File: config.mk
export PLATFORM = ihp-sg13g2
export DESIGN_NAME = mem_stage_dmem_if
export DESIGN_NICKNAME = d
export VERILOG_FILES = /design/src/rtl/mem_stage_dmem_if.sv
export SDC_FILE = /design/constraint.sdc
export NUM_CORES = 1
export LEC_CHECK = 0
export BUFFER_PORTS_ARGS = -buffer_cell sg13g2_buf_2
export CORE_UTILIZATION = 52
export CTS_CLUSTER_DIAMETER = 30
export DETAILED_ROUTE_END_ITERATION = 6
export PLACE_DENSITY = 0.82
export RECOVER_POWER = 100
export SETUP_SLACK_MARGIN = 0.1
export SLEW_MARGIN = 20
export SYNTH_ARGS = -nofsm -noshare
export SYNTH_HDL_FRONTEND = slang
export SYNTH_SLANG_ARGS = --single-unit
File: constraint.sdc
create_clock -name clk -period 1.8 [get_ports clk]
set_clock_uncertainty 0.15 [all_clocks]
set_input_delay 0.36 -clock clk [delete_from_list [all_inputs] [get_ports clk]]
set_output_delay 0.36 -clock clk [all_outputs]
set_load 0.01 [all_outputs]
File: src/rtl/mem_stage_dmem_if.sv
// mem_stage_dmem_if: MEM-stage load/store bridge to the D-cache with stall, lane steering and load extension
module mem_stage_dmem_if (
  input  logic        clk,
  input  logic        rst,
  input  logic        req_valid,
  input  logic        req_read,
  input  logic        req_write,
  input  logic [2:0]  req_funct3,
  input  logic [31:0] req_addr,
  input  logic [31:0] req_wdata,
  output logic [31:0] d_mem_address,
  output logic        d_mem_read,
  output logic        d_mem_write,
  output logic [3:0]  d_mem_byte_enable,
  output logic [31:0] d_mem_wdata,
  input  logic [31:0] d_mem_rdata,
  input  logic        d_mem_resp,
  output logic        stall,
  output logic        done,
  output logic [31:0] load_data,
  output logic        err
);
  typedef enum logic [1:0] {IDLE, BUSY, DONE} state_t;
  state_t      r_state;
  logic [1:0]  r_off;
  logic [2:0]  r_f3;
  logic [1:0]  w_off;
  logic        w_req;
  logic        w_legal;
  logic [3:0]  w_be;
  logic [31:0] w_sh;
  logic [31:0] w_ext;
  assign w_off = req_addr[1:0];
  assign w_req = req_valid & (req_read | req_write);
  // unsigned variants exist only for loads; a read wins when both strobes are set
  assign w_legal = (req_funct3[1:0] != 2'b11)
                 & ~(req_funct3[2] & (req_funct3[1] | ~req_read))
                 & ~((req_funct3[1:0] == 2'b01) & w_off[0])
                 & ~((req_funct3[1:0] == 2'b10) & (w_off != 2'b00));
  assign w_be = req_read ? 4'b1111 :
                (req_funct3[1:0] == 2'b00) ? 4'b0001 << w_off :
                (req_funct3[1:0] == 2'b01) ? 4'b0011 << w_off : 4'b1111;
  assign w_sh = d_mem_rdata >> {r_off, 3'b000};
  assign stall = ((r_state == IDLE) & w_req & w_legal) | (r_state == BUSY);
  // pick the addressed byte/half and extend it according to the latched funct3
  always_comb
    w_ext = (r_f3 == 3'b000) ? {{24{w_sh[7]}}, w_sh[7:0]} :
            (r_f3 == 3'b100) ? {24'b0, w_sh[7:0]} :
            (r_f3 == 3'b001) ? {{16{w_sh[15]}}, w_sh[15:0]} :
            (r_f3 == 3'b101) ? {16'b0, w_sh[15:0]} : d_mem_rdata;
  // access FSM: accept in IDLE, hold the cache request in BUSY, pulse done in DONE
  always_ff @(posedge clk) begin
    if (!rst) begin
      r_state           <= IDLE;
      r_off             <= 2'b00;
      r_f3              <= 3'b000;
      d_mem_address     <= 32'b0;
      d_mem_read        <= 1'b0;
      d_mem_write       <= 1'b0;
      d_mem_byte_enable <= 4'b0000;
      d_mem_wdata       <= 32'b0;
      load_data         <= 32'b0;
      done              <= 1'b0;
      err               <= 1'b0;
    end else begin
      done <= 1'b0;
      err  <= 1'b0;
      unique case (r_state)
        IDLE: begin
          err <= w_req & ~w_legal;
          if (w_req & w_legal) begin
            d_mem_address     <= {req_addr[31:2], 2'b00};
            d_mem_read        <= req_read;
            d_mem_write       <= ~req_read;
            d_mem_byte_enable <= w_be;
            d_mem_wdata       <= req_wdata << {w_off, 3'b000};
            r_off             <= w_off;
            r_f3              <= req_funct3;
            r_state           <= BUSY;
          end
        end
        BUSY: begin
          if (d_mem_resp) begin
            if (d_mem_read) load_data <= w_ext;
            d_mem_read  <= 1'b0;
            d_mem_write <= 1'b0;
            done        <= 1'b1;
            r_state     <= DONE;
          end
        end
        default: r_state <= IDLE;
      endcase
    end
  end
endmodule

After elaboration in Yosys (flattened, before gate mapping) --
Cells that the tools add are included.
Word-level totals: flip-flop bits (word level) 109, latch bits 0, memory bits (writable) 0, ROM bits 0, input port bits 105, output and inout bits 105, word-level logic and storage cells 70, memories 0
Operators by class: add/subtract/negate cells 0, multipliers 0, divide/modulo/power cells 0, order comparisons 0, equal/unequal tests 9, shift-type cells 4, multiplexer cells 16, bitwise logic cells 19, reduce and logical (&&, ||, !) cells 11
Operator list (number):
- 2-to-1 mux 32 bit | 4
- left shift 32 x 5 -> 32 bit | 1
- >> shifter 32 x 5 -> 16 bit | 1
- 2-to-1 mux 4 bit | 3
- AND 1 bit | 11
- AND reduction 2 bit | 4
- == test 3 bit (second input constant) | 2
- AND reduction 3 bit | 2
- inverter 1 bit | 5
- == test 2 x 1 -> 1 bit (second input constant) | 2
- zero test 2 bit | 2
- 2-to-1 mux 1 bit | 4
- 2-to-1 mux 2 bit | 2
- != test 2 bit (second input constant) | 2
- case mux 1 bit (2 select lines) | 2
- case mux 2 bit (2 select lines) | 1
- nonzero test 2 bit | 2
- left shift 1 x 2 -> 4 bit (first input constant) | 1
- left shift 2 x 2 -> 4 bit (first input constant) | 1
- == test 3 x 1 -> 1 bit (second input constant) | 1
- zero test 3 bit | 1
- OR 1 bit | 3
- == test 2 bit (second input constant) | 1
- != test 2 x 1 -> 1 bit (second input constant) | 1

Longest topological paths before layout --
Gate-level depths: netlist of run 1.
word-level depth 10, mapped depth 8

Worst setup path before layout of run 1 --
OpenSTA, ideal clock, no wires.
path kind in2out, start point in req_addr[0], end point out stall, arrival time 1.095 ns, data required time 1.290 ns, setup slack 0.195 ns, stages 7, path buffers 4, path through buf_4 a221oi_1 o21ai_1 buf_4 buf_8 buf_8 nand2_1
Between the ends: cells in the longest elaborated chain, start to end 6, elaborated cells between the ends (all ways) 9
Ends and longest elaborated chain:
- from (decl) | RTL line 9 | input logic [31:0] req_addr,
- AND 1 bit / nonzero test 2 bit (equally long branches) | RTL line 38, 39
- inverter 1 bit / AND 1 bit (equally long branches) | RTL line 38, 39
- AND 1 bit / inverter 1 bit (equally long branches) | RTL line 38, 39
- AND 1 bit * | RTL line 39 | & ~((req_funct3[1:0] == 2'b10) & (w_off != 2'b00));
- AND 1 bit * | RTL line 44 | assign stall = ((r_state == IDLE) & w_req & w_legal) | (r_state == BUSY);
- OR 1 bit * | RTL line 44
- to (decl) | RTL line 18 | output logic stall,
Every way passes the cells marked *; elsewhere a longest branch is shown, timed or not.

Worst setup path after layout of run 1 --
start point in req_read, end point out stall
Between the ends: cells in the longest elaborated chain, start to end 9, elaborated cells between the ends (all ways) 12
Ends and longest elaborated chain:
- from (decl) | RTL line 6 | input logic req_read,
- inverter 1 bit | RTL line 37 | & ~(req_funct3[2] & (req_funct3[1] | ~req_read))
- OR 1 bit | RTL line 37
- AND 1 bit | RTL line 37
- inverter 1 bit | RTL line 37
- AND 1 bit | RTL line 37
- AND 1 bit | RTL line 38 | & ~((req_funct3[1:0] == 2'b01) & w_off[0])
- AND 1 bit | RTL line 39
- AND 1 bit * | RTL line 44
- OR 1 bit * | RTL line 44
Marked as above.

==> impl_metrics.env, run 1 <==
export IMPL_ir_drop_mv=6.42
export IMPL_ys_types=26
export IMPL_dr_pass1_iters=4
export IMPL_grt_pass1_wl_mm=38.5
export IMPL_die_y_um=176
export IMPL_root_buffer="buf_8"
export IMPL_cts_max_level=4
export IMPL_clock_latency_ps=300
export IMPL_grt_pass1_vias=5745
export IMPL_p_leak_nw=410
export IMPL_p_seq_frac=0.577
export IMPL_grt_max_degree=17
export IMPL_io_buffer_count=207
export IMPL_io_pin_count=210
export IMPL_cts_sinks=109
export IMPL_placed_cells=986
export IMPL_critPathKind="in2out"
export IMPL_drtIter0Drc=322
export IMPL_cts_buffers=17
export IMPL_maxCapViolCount=0
export IMPL_row_count=36
export IMPL_ys_warn_count=1
export IMPL_critPathCaptureType="primary output"
export IMPL_drv_slew=0
export IMPL_num_vias=5649
export IMPL_min_path_type="in2reg"
export IMPL_max_freq_mhz=619
export IMPL_violations="max-fanout violations"
export IMPL_cp_start_kind="input port"
export IMPL_fp_dieW_um=176
export IMPL_ys_ff_latch=109
export IMPL_cts_max_path_buffers=2
export IMPL_p_switching_uw=988
export IMPL_setup_violations=0
export IMPL_fin_ws_ps=183
export IMPL_place_gp_congestion=0.582
export IMPL_p_comb_frac=0.079
export IMPL_metal3_length_mm=11.0
export IMPL_relSlewSlack=0.847
export IMPL_drtAntennaViolNets=0
export IMPL_post_place_ws_ps=138
export IMPL_powerDensity_nw_per_um2=430
export IMPL_fin_crit_sh=0.898
export IMPL_critPathRequiredTime_ps=1290
export IMPL_fp_dieArea_um2=31100
export IMPL_period_minus_slack_ps=1620
export IMPL_vias_per_cell=5.60
export IMPL_syn_avg_cell_area_um2=16.1
export IMPL_worstPathArrival_ps=1110
export IMPL_final_nets=1112
export IMPL_track_usage=0.109
export IMPL_wl_metal4_um=783
export IMPL_wire_per_inst_um=25.0
export IMPL_initial_core_util=0.542
export IMPL_cts_tree="done"
export IMPL_syn_inst=643
export IMPL_layout_drive_gt1_share=0.122
export IMPL_wl_metal2_mm=13.4
export IMPL_coreArea_um2=19100
export IMPL_fanout_violations=1
export IMPL_rsz0062_at_grt="no"
export IMPL_diodes=0
export IMPL_path_clk_slew_ps=30
export IMPL_yosysSeqAreaShare=0.515
export IMPL_area_growth_syn_to_layout_pct=31.4
export IMPL_stdcell_count=1008
export IMPL_post_dp_hpwl_mm=20.8
export IMPL_drcViolationCount=0
export IMPL_drt_wl_total_mm=25.2
export IMPL_syn_area_um2=10400
export IMPL_clkPwrFrac=0.344
export IMPL_outcome="complete, but fails checks"
export IMPL_overflow=0
export IMPL_worst_slew_pin_slew_ps=384
export IMPL_yosys_most_used_dff="dfrbpq_1"
export IMPL_internal_power_mw=4.88
export IMPL_cts_hold_fix_buffers=0
export IMPL_n_tap_cell=0
export IMPL_hold_viol_final=0
export IMPL_antenna_found_initial=0
export IMPL_p_sw_frac=0.168
export IMPL_finalSetupTns_ps=0
export IMPL_crit_fanout=5
[power groups by stage]
stage / clock [mW] / combinational (mW) / sequential, mW
6_report: 2.02 / 0.464 / 3.38
5_1_grt: 2.14 / 0.514 / 3.39
4_1_cts: 2.05 / 0.471 / 3.39
3_5_place_dp: 0 / 0.468 / 3.42
3_3_place_gp: 0 / 0.461 / 3.42
2_1_floorplan: 0 / 0.264 / 3.42
[sequential cells by signal, summed over array words and instances, names as in the netlist, 2 cells and up]
name	count
r_f3	3
d_mem_byte_enable	4
d_mem_wdata	32
r_state	2
load_data	32
d_mem_address	30
r_off	2
[placed cells by master (no fill, tap or decap), types with 19 or more instances in the layout]
cell type	instances
a21oi_1	82
buf_1	195
buf_2	104
dfrbpq_1	109
mux2_1	19
nand2_1	65
nand3_1	62
nor2_1	35
nor2b_1	28
o21ai_1	96
tiehi	109
[area by class of cell]
| cell class | instances | area [um^2] |
|---|---|---|
| clock buffer | 17 | 749 |
| fill | 979 | 5500 |
| clock inverter | 3 | 16.3 |
| inverter | 11 | 59.9 |
| timing repair buffer | 299 | 2360 |
| tie | 111 | 806 |
| sequential | 109 | 5340 |
| multi-input combinational | 458 | 4310 |
[worst max-delay path: stages]
cell      delay (ps)
buf_1            100
inv_1             80
a221oi_1         170
o21ai_1          120
buf_1            120
nand2_1           50
buf_1            100
[synthesized netlist by cell type, drive strengths merged, types with 11 or more instances]
| cell | count | share of area |
|---|---|---|
| nand2 | 65 | 0.045 |
| nor2 | 35 | 0.025 |
| buf | 63 | 0.061 |
| a21oi | 82 | 0.072 |
| nor4 | 11 | 0.015 |
| nor2b | 28 | 0.024 |
| o21ai | 96 | 0.084 |
| nor3 | 14 | 0.012 |
| nand3 | 62 | 0.054 |
| dfrbpq | 109 | 0.51 |
| mux2 | 19 | 0.033 |
| nand2b | 14 | 0.012 |
| inv | 11 | 0.0058 |
| a221oi | 15 | 0.021 |
[metrics by stage]
step | utilization | hold slack, ps | power, mW | area [um^2]
6_report | 0.713 | 79.8 | 5.87 | 13600
5_1_grt | 0.713 | 50.4 | 6.04 | 13600
4_1_cts | 0.724 | 63.4 | 5.90 | 13900
3_5_place_dp | 0.684 | 128 | 3.88 | 13100
3_3_place_gp | 0.684 | 124 | 3.88 | 13100
2_1_floorplan | - | 137 | 3.68 | 11200
[routing by layer]
metal,GRT usage,up-vias,part of all wire
Metal5,0,-,0
Metal4,0.00102,0,0.031
Metal3,0.169,149,0.44
Metal2,0.278,2537,0.53
Metal1,-,2963,-
[cell families (layout without fill, tap and decap cells)]
group | after synthesis | after routing | synth area share
other | 2 | 111 | 0.00140
buffers and inverters | 74 | 330 | 0.0668
AND/OR/NAND/NOR | 234 | 234 | 0.193
AO/OA/AOI/OAI | 205 | 205 | 0.191
flip-flops | 109 | 109 | 0.515
multiplexers | 19 | 19 | 0.0332
[timing repair]
item / CTS / global route
setup buffers: 0 / 2
setup endpoints to repair: 0 / 1
gates resized for setup: 0 / 1
[path summary, 6_finish.rpt]
path	start	to	slack, ps	cells after the start
worst max-delay path	req_read	stall	180	7
worst min-delay path	req_addr[29]	d_mem_address[29]$_SDFFE_PN0P_	80	3
worst max register to register	r_state[0]$_SDFFE_PN0P_	load_data[10]$_SDFFE_PN0P_	230	5
worst min register to register	d_mem_address[29]$_SDFFE_PN0P_	d_mem_address[29]$_SDFFE_PN0P_	130	2
No activity file was read; power rests on OpenSTA's default activity.
==> run 2: changes to the inputs <==
CORE_UTILIZATION = 27   (was 52)
PLACE_DENSITY = not set   (was 0.82)
==> run 2 against run 1 <==
Against the previous run:
- the run still ends with max-fanout violations unresolved
- worst hold slack worse by 0.75 ps
- sequential cell count is the same
- power up 1.1%
- register-to-register slack gained 110 ps
- combinational power rose by 2%
- sequential power barely moved
- critical path type unchanged
==> impl_metrics.env, run 2 (same netlist as run 1, synthesis figures left out) <==
export IMPL_grt_pass1_wl_mm=41.4
export IMPL_place_gp_congestion=0.584
export IMPL_p_leak_nw=1540
export IMPL_max_freq_mhz=632
export IMPL_track_usage=0.0680
export IMPL_fin_crit_sh=0.879
export IMPL_period_minus_slack_ps=1580
export IMPL_crit_fanout=5
export IMPL_overflow=0
export IMPL_final_common_cell="buf_1"
export IMPL_cts_resized=0
export IMPL_ir_drop_mv=8.21
export IMPL_fanout_violations=1
export IMPL_cts_buffers=17
export IMPL_stdcell_count=1014
export IMPL_clock_latency_ps=300
export IMPL_p_total_mw=5.94
export IMPL_setup_violations=0
export IMPL_cts_max_path_buffers=2
export IMPL_postCtsSetupBuffers=0
export IMPL_wl_metal4_um=715
export IMPL_area_growth_syn_to_layout_pct=32.0
export IMPL_wire_per_inst_um=27.0
export IMPL_critPathCaptureType="primary output"
export IMPL_reg2regPathDepth=7
export IMPL_fp_dieW_um=231
export IMPL_cts_sinks=109
export IMPL_dpl_cell_area_um2=13200
export IMPL_hold_viol_final=0
export IMPL_antenna_found_initial=0
export IMPL_cp_buffers_inverters=4
export IMPL_crit_chain="buf_2, inv_1, a221oi_1, o21ai_1, buf_1, nand2_1, buf_1"
export IMPL_powerDensity_nw_per_um2=433
export IMPL_path_depth=7
export IMPL_metal3_length_mm=12.6
export IMPL_violations="max-fanout violations"
export IMPL_wl_metal2_mm=14.1
export IMPL_n_tap_cell=0
export IMPL_initial_core_util=0.275
export IMPL_layout_drive_gt1_share=0.126
export IMPL_fp_dieArea_um2=53400
export IMPL_critPathRequiredTime_ps=1290
export IMPL_critPathKind="in2out"
export IMPL_placed_cells=994
export IMPL_min_path_type="in2reg"
export IMPL_drcViolationCount=0
export IMPL_top_regs="d_mem_wdata x32, load_data x32, d_mem_address x30"
export IMPL_grt_max_degree=17
export IMPL_vias_per_cell=5.49
export IMPL_diodes=0
export IMPL_num_vias=5567
export IMPL_layout_common_cells="buf_1 (198), dfrbpq_1 (109), tiehi (109), buf_2 (107), o21ai_1 (96)"
export IMPL_drtIter0Drc=368
export IMPL_post_dp_hpwl_mm=22.7
export IMPL_relSlewSlack=0.829
export IMPL_cts_max_level=4
export IMPL_drv_slew=0
export IMPL_path_clk_slew_ps=30
export IMPL_maxCapViolCount=0
export IMPL_drtAntennaViolNets=0
export IMPL_drt_wl_total_mm=27.3
export IMPL_slowest_stage="a221oi_1"
export IMPL_finalSetupTns_ps=0
export IMPL_grt_pass1_vias=5789
export IMPL_io_pin_count=210
export IMPL_io_buffer_count=207
export IMPL_cp_start_kind="input port"
export IMPL_whs_path_depth=3
export IMPL_crit_top_cell="buf_1"
export IMPL_cts_hold_fix_buffers=0
export IMPL_fin_util=0.364
export IMPL_max_stage_delay_ps=170
export IMPL_critPathTopFamily="buffers and inverters"
export IMPL_worst_slew_pin_slew_ps=429
export IMPL_worstPathArrival_ps=1070
export IMPL_die_y_um=231
export IMPL_rsz0062_at_grt="no"
export IMPL_cts_tree="done"
export IMPL_coreArea_um2=37700
export IMPL_dr_pass1_iters=5
export IMPL_outcome="complete, but fails checks"
export IMPL_row_count=51
export IMPL_final_nets=1118
export IMPL_fin_area_um2=13700
export IMPL_root_buffer="buf_8"
-- run 2: per-stage QoR --
| step | setup slack, ps | hold WS [ps] |
|---|---|---|
| after floorplan | 195 | 137 |
| after global placement | 113 | 126 |
| after detailed placement | 46.4 | 128 |
| after CTS | 211 | 51.2 |
| after global routing | 134 | 43.9 |
| final | 217 | 79.1 |
-- run 2: area by class of cell --
cell class                      count  area, um^2
Fill cell                        2514       24000
Sequential cell                   109        5340
Multi-Input combinational cell    458        4320
Timing Repair Buffer              305        2410
Tie cell                          111         806
Clock buffer                       17         749
Inverter                           11        59.9
Clock inverter                      3        16.3
-- run 2: path summary, 6_finish.rpt --
check	slack (ps)	from	endpoint
max	220	req_read	stall
min	80	req_addr[30]	d_mem_address[30]$_SDFFE_PN0P_
min reg2reg	130	d_mem_wdata[6]$_SDFFE_PN0P_	d_mem_wdata[6]$_SDFFE_PN0P_
max reg2reg	340	r_off[0]$_SDFFE_PN0P_	load_data[10]$_SDFFE_PN0P_
-- run 2: routing by layer --
layer   vias to the layer above  part of all wire  track usage
Metal5                        -                 0            0
Metal4                        0             0.026     0.000568
Metal3                      113              0.46        0.111
Metal2                     2471              0.51        0.166
Metal1                     2983                 -            -
-- run 2: report_power, final --
part           internal, mW  switching (mW)
registers              3.36          0.0232
clock network          1.34           0.743
logic                 0.188           0.283
-- run 2: tightest hold or removal path: cells and delay by family --
kind	cells	cell delay (ps)
simple gates	1	30
buf+inv	1	60
compound gates	1	50
==> run 3: changes to the inputs <==
CORE_MARGIN = 20   (was not set)
==> run 3 against run 2 <==
Against the previous run:
- highest routed layer unchanged
- via count up 0.41%
- die area increased by 4.4%
- sequential cell count stayed put
- the flow still finishes with violations (max-fanout violations)
- critical endpoint unchanged
==> impl_metrics.env, run 3 (same netlist as run 1, synthesis figures left out) <==
export IMPL_drcViolationCount=0
export IMPL_cts_hold_fix_buffers=0
export IMPL_final_nets=1117
export IMPL_drt_wl_total_mm=27.7
export IMPL_critPathCaptureType="primary output"
export IMPL_slowest_stage="a221oi_1"
export IMPL_path_clk_slew_ps=30
export IMPL_ir_drop_mv=6.83
export IMPL_cts_buffers=17
export IMPL_overflow=0
export IMPL_track_usage=0.0664
export IMPL_hold_viol_final=0
export IMPL_cts_max_path_buffers=2
export IMPL_root_buffer="buf_8"
export IMPL_post_dp_hpwl_mm=23.4
export IMPL_maxCapViolCount=0
export IMPL_critPathRequiredTime_ps=1290
export IMPL_row_count=51
export IMPL_max_stage_delay_ps=170
export IMPL_use_metal3=0.108
export IMPL_period_minus_slack_ps=1610
export IMPL_fp_dieW_um=236
export IMPL_placed_cells=992
export IMPL_stdcell_count=1013
export IMPL_layout_common_cells="buf_1 (196), dfrbpq_1 (109), tiehi (109), buf_2 (106), o21ai_1 (96)"
export IMPL_fin_area_um2=13700
export IMPL_violations="max-fanout violations"
export IMPL_diodes=0
export IMPL_crit_chain="buf_1, inv_1, a221oi_1, o21ai_1, buf_1, nand2_1, buf_1"
export IMPL_crit_fanout=5
export IMPL_drtIter0Drc=299
export IMPL_place_gp_congestion=0.568
export IMPL_drv_slew=0
export IMPL_p_comb_frac=0.080
export IMPL_finalSetupTns_ps=0
export IMPL_die_y_um=236
export IMPL_drtAntennaViolNets=0
export IMPL_io_pin_count=210
export IMPL_internal_power_mw=4.89
export IMPL_io_buffer_count=207
export IMPL_fin_ws_ps=186
export IMPL_grt_max_degree=17
export IMPL_antenna_found_initial=0
export IMPL_cts_tree="done"
export IMPL_fin_crit_sh=0.897
export IMPL_relSlewSlack=0.839
export IMPL_p_switching_mw=1.01
export IMPL_powerDensity_nw_per_um2=430
export IMPL_rsz0062_at_grt="no"
export IMPL_timing_hold_ws_ps=79.1
export IMPL_p_total_mw=5.90
export IMPL_final_common_cell="buf_1"
export IMPL_cp_buffers_inverters=4
export IMPL_post_place_ws_ps=81.5
export IMPL_fanout_violations=1
export IMPL_wire_per_inst_um=27.3
export IMPL_grt_pass1_wl_mm=41.3
export IMPL_clock_latency_ps=300
export IMPL_layout_drive_gt1_share=0.126
export IMPL_fin_util=0.363
export IMPL_worstPathArrival_ps=1100
export IMPL_p_leak_nw=1550
export IMPL_top_regs="d_mem_wdata x32, load_data x32, d_mem_address x30"
export IMPL_setup_violations=0
export IMPL_cp_start_kind="input port"
export IMPL_grtUsagemetal4=0
export IMPL_n_tap_cell=0
export IMPL_dr_pass1_iters=4
export IMPL_coreArea_um2=37800
export IMPL_worst_slew_pin_slew_ps=404
export IMPL_vias_per_cell=5.52
export IMPL_critPathKind="in2out"
export IMPL_min_path_type="in2reg"
export IMPL_p_seq_frac=0.574
export IMPL_cts_max_level=4
export IMPL_grt_pass1_vias=5770
export IMPL_p_sw_frac=0.171
export IMPL_grt_busiest_layer="Metal2"
export IMPL_critPathTopFamily="buffers and inverters"
export IMPL_fp_dieArea_um2=55700
export IMPL_use_metal2=0.163
export IMPL_crit_top_cell="buf_1"
export IMPL_num_vias=5590
export IMPL_cts_sinks=109
export IMPL_clkPwrFrac=0.346
export IMPL_max_freq_mhz=619
export IMPL_outcome="complete, but fails checks"
export IMPL_initial_core_util=0.275
export IMPL_dpl_cell_area_um2=13200
export IMPL_area_growth_syn_to_layout_pct=32.2
==> run 3: what timing repair did <==
action / CTS / global route
gates resized for setup: 0 / 1
setup endpoints to repair: 0 / 1
setup buffers: 0 / 1
endpoints found under the hold margin: 0 / 0
==> run 3: power by group through the flow <==
| stage | Sequential [mW] | Combinational (mW) | Clock [mW] |
|---|---|---|---|
| detailed placement | 3.42 | 0.490 | 0 |
| finish | 3.39 | 0.473 | 2.04 |
| global placement | 3.42 | 0.484 | 0 |
| global route | 3.39 | 0.531 | 2.20 |
| floorplan | 3.42 | 0.264 | 0 |
| CTS | 3.39 | 0.491 | 2.11 |
==> run 3: area by class of cell <==
class,instances,area (um^2)
Multi-Input combinational cell,458,4320
Timing Repair Buffer,304,2430
Clock inverter,3,16.3
Clock buffer,17,749
Tie cell,111,806
Sequential cell,109,5340
Fill cell,2531,24000
Inverter,11,59.9
==> run 3: worst paths after layout <==
kind | start | to | slack, ps | cells after the start
max reg2reg | r_off[0]$_SDFFE_PN0P_ | load_data[26]$_SDFFE_PN0P_ | 220 | 7
max | req_read | stall | 190 | 7
min | req_addr[4] | d_mem_address[4]$_SDFFE_PN0P_ | 80 | 3
min reg2reg | d_mem_address[26]$_SDFFE_PN0P_ | d_mem_address[26]$_SDFFE_PN0P_ | 130 | 2
==> run 3: worst register-to-register path: cells and delay by family, from the launching register on <==
kind / cells / stage delay (ps)
buffers and inverters: 2 / 320
AO/OA/AOI/OAI: 2 / 270
flip-flops: 1 / 230
AND/OR/NAND/NOR: 3 / 490
==> run 3: layer usage <==
layer   routed length (um)  part of all wire
Metal2               14400              0.52
Metal3               12700              0.46
Metal4                 636             0.023
Metal5                   0                 0
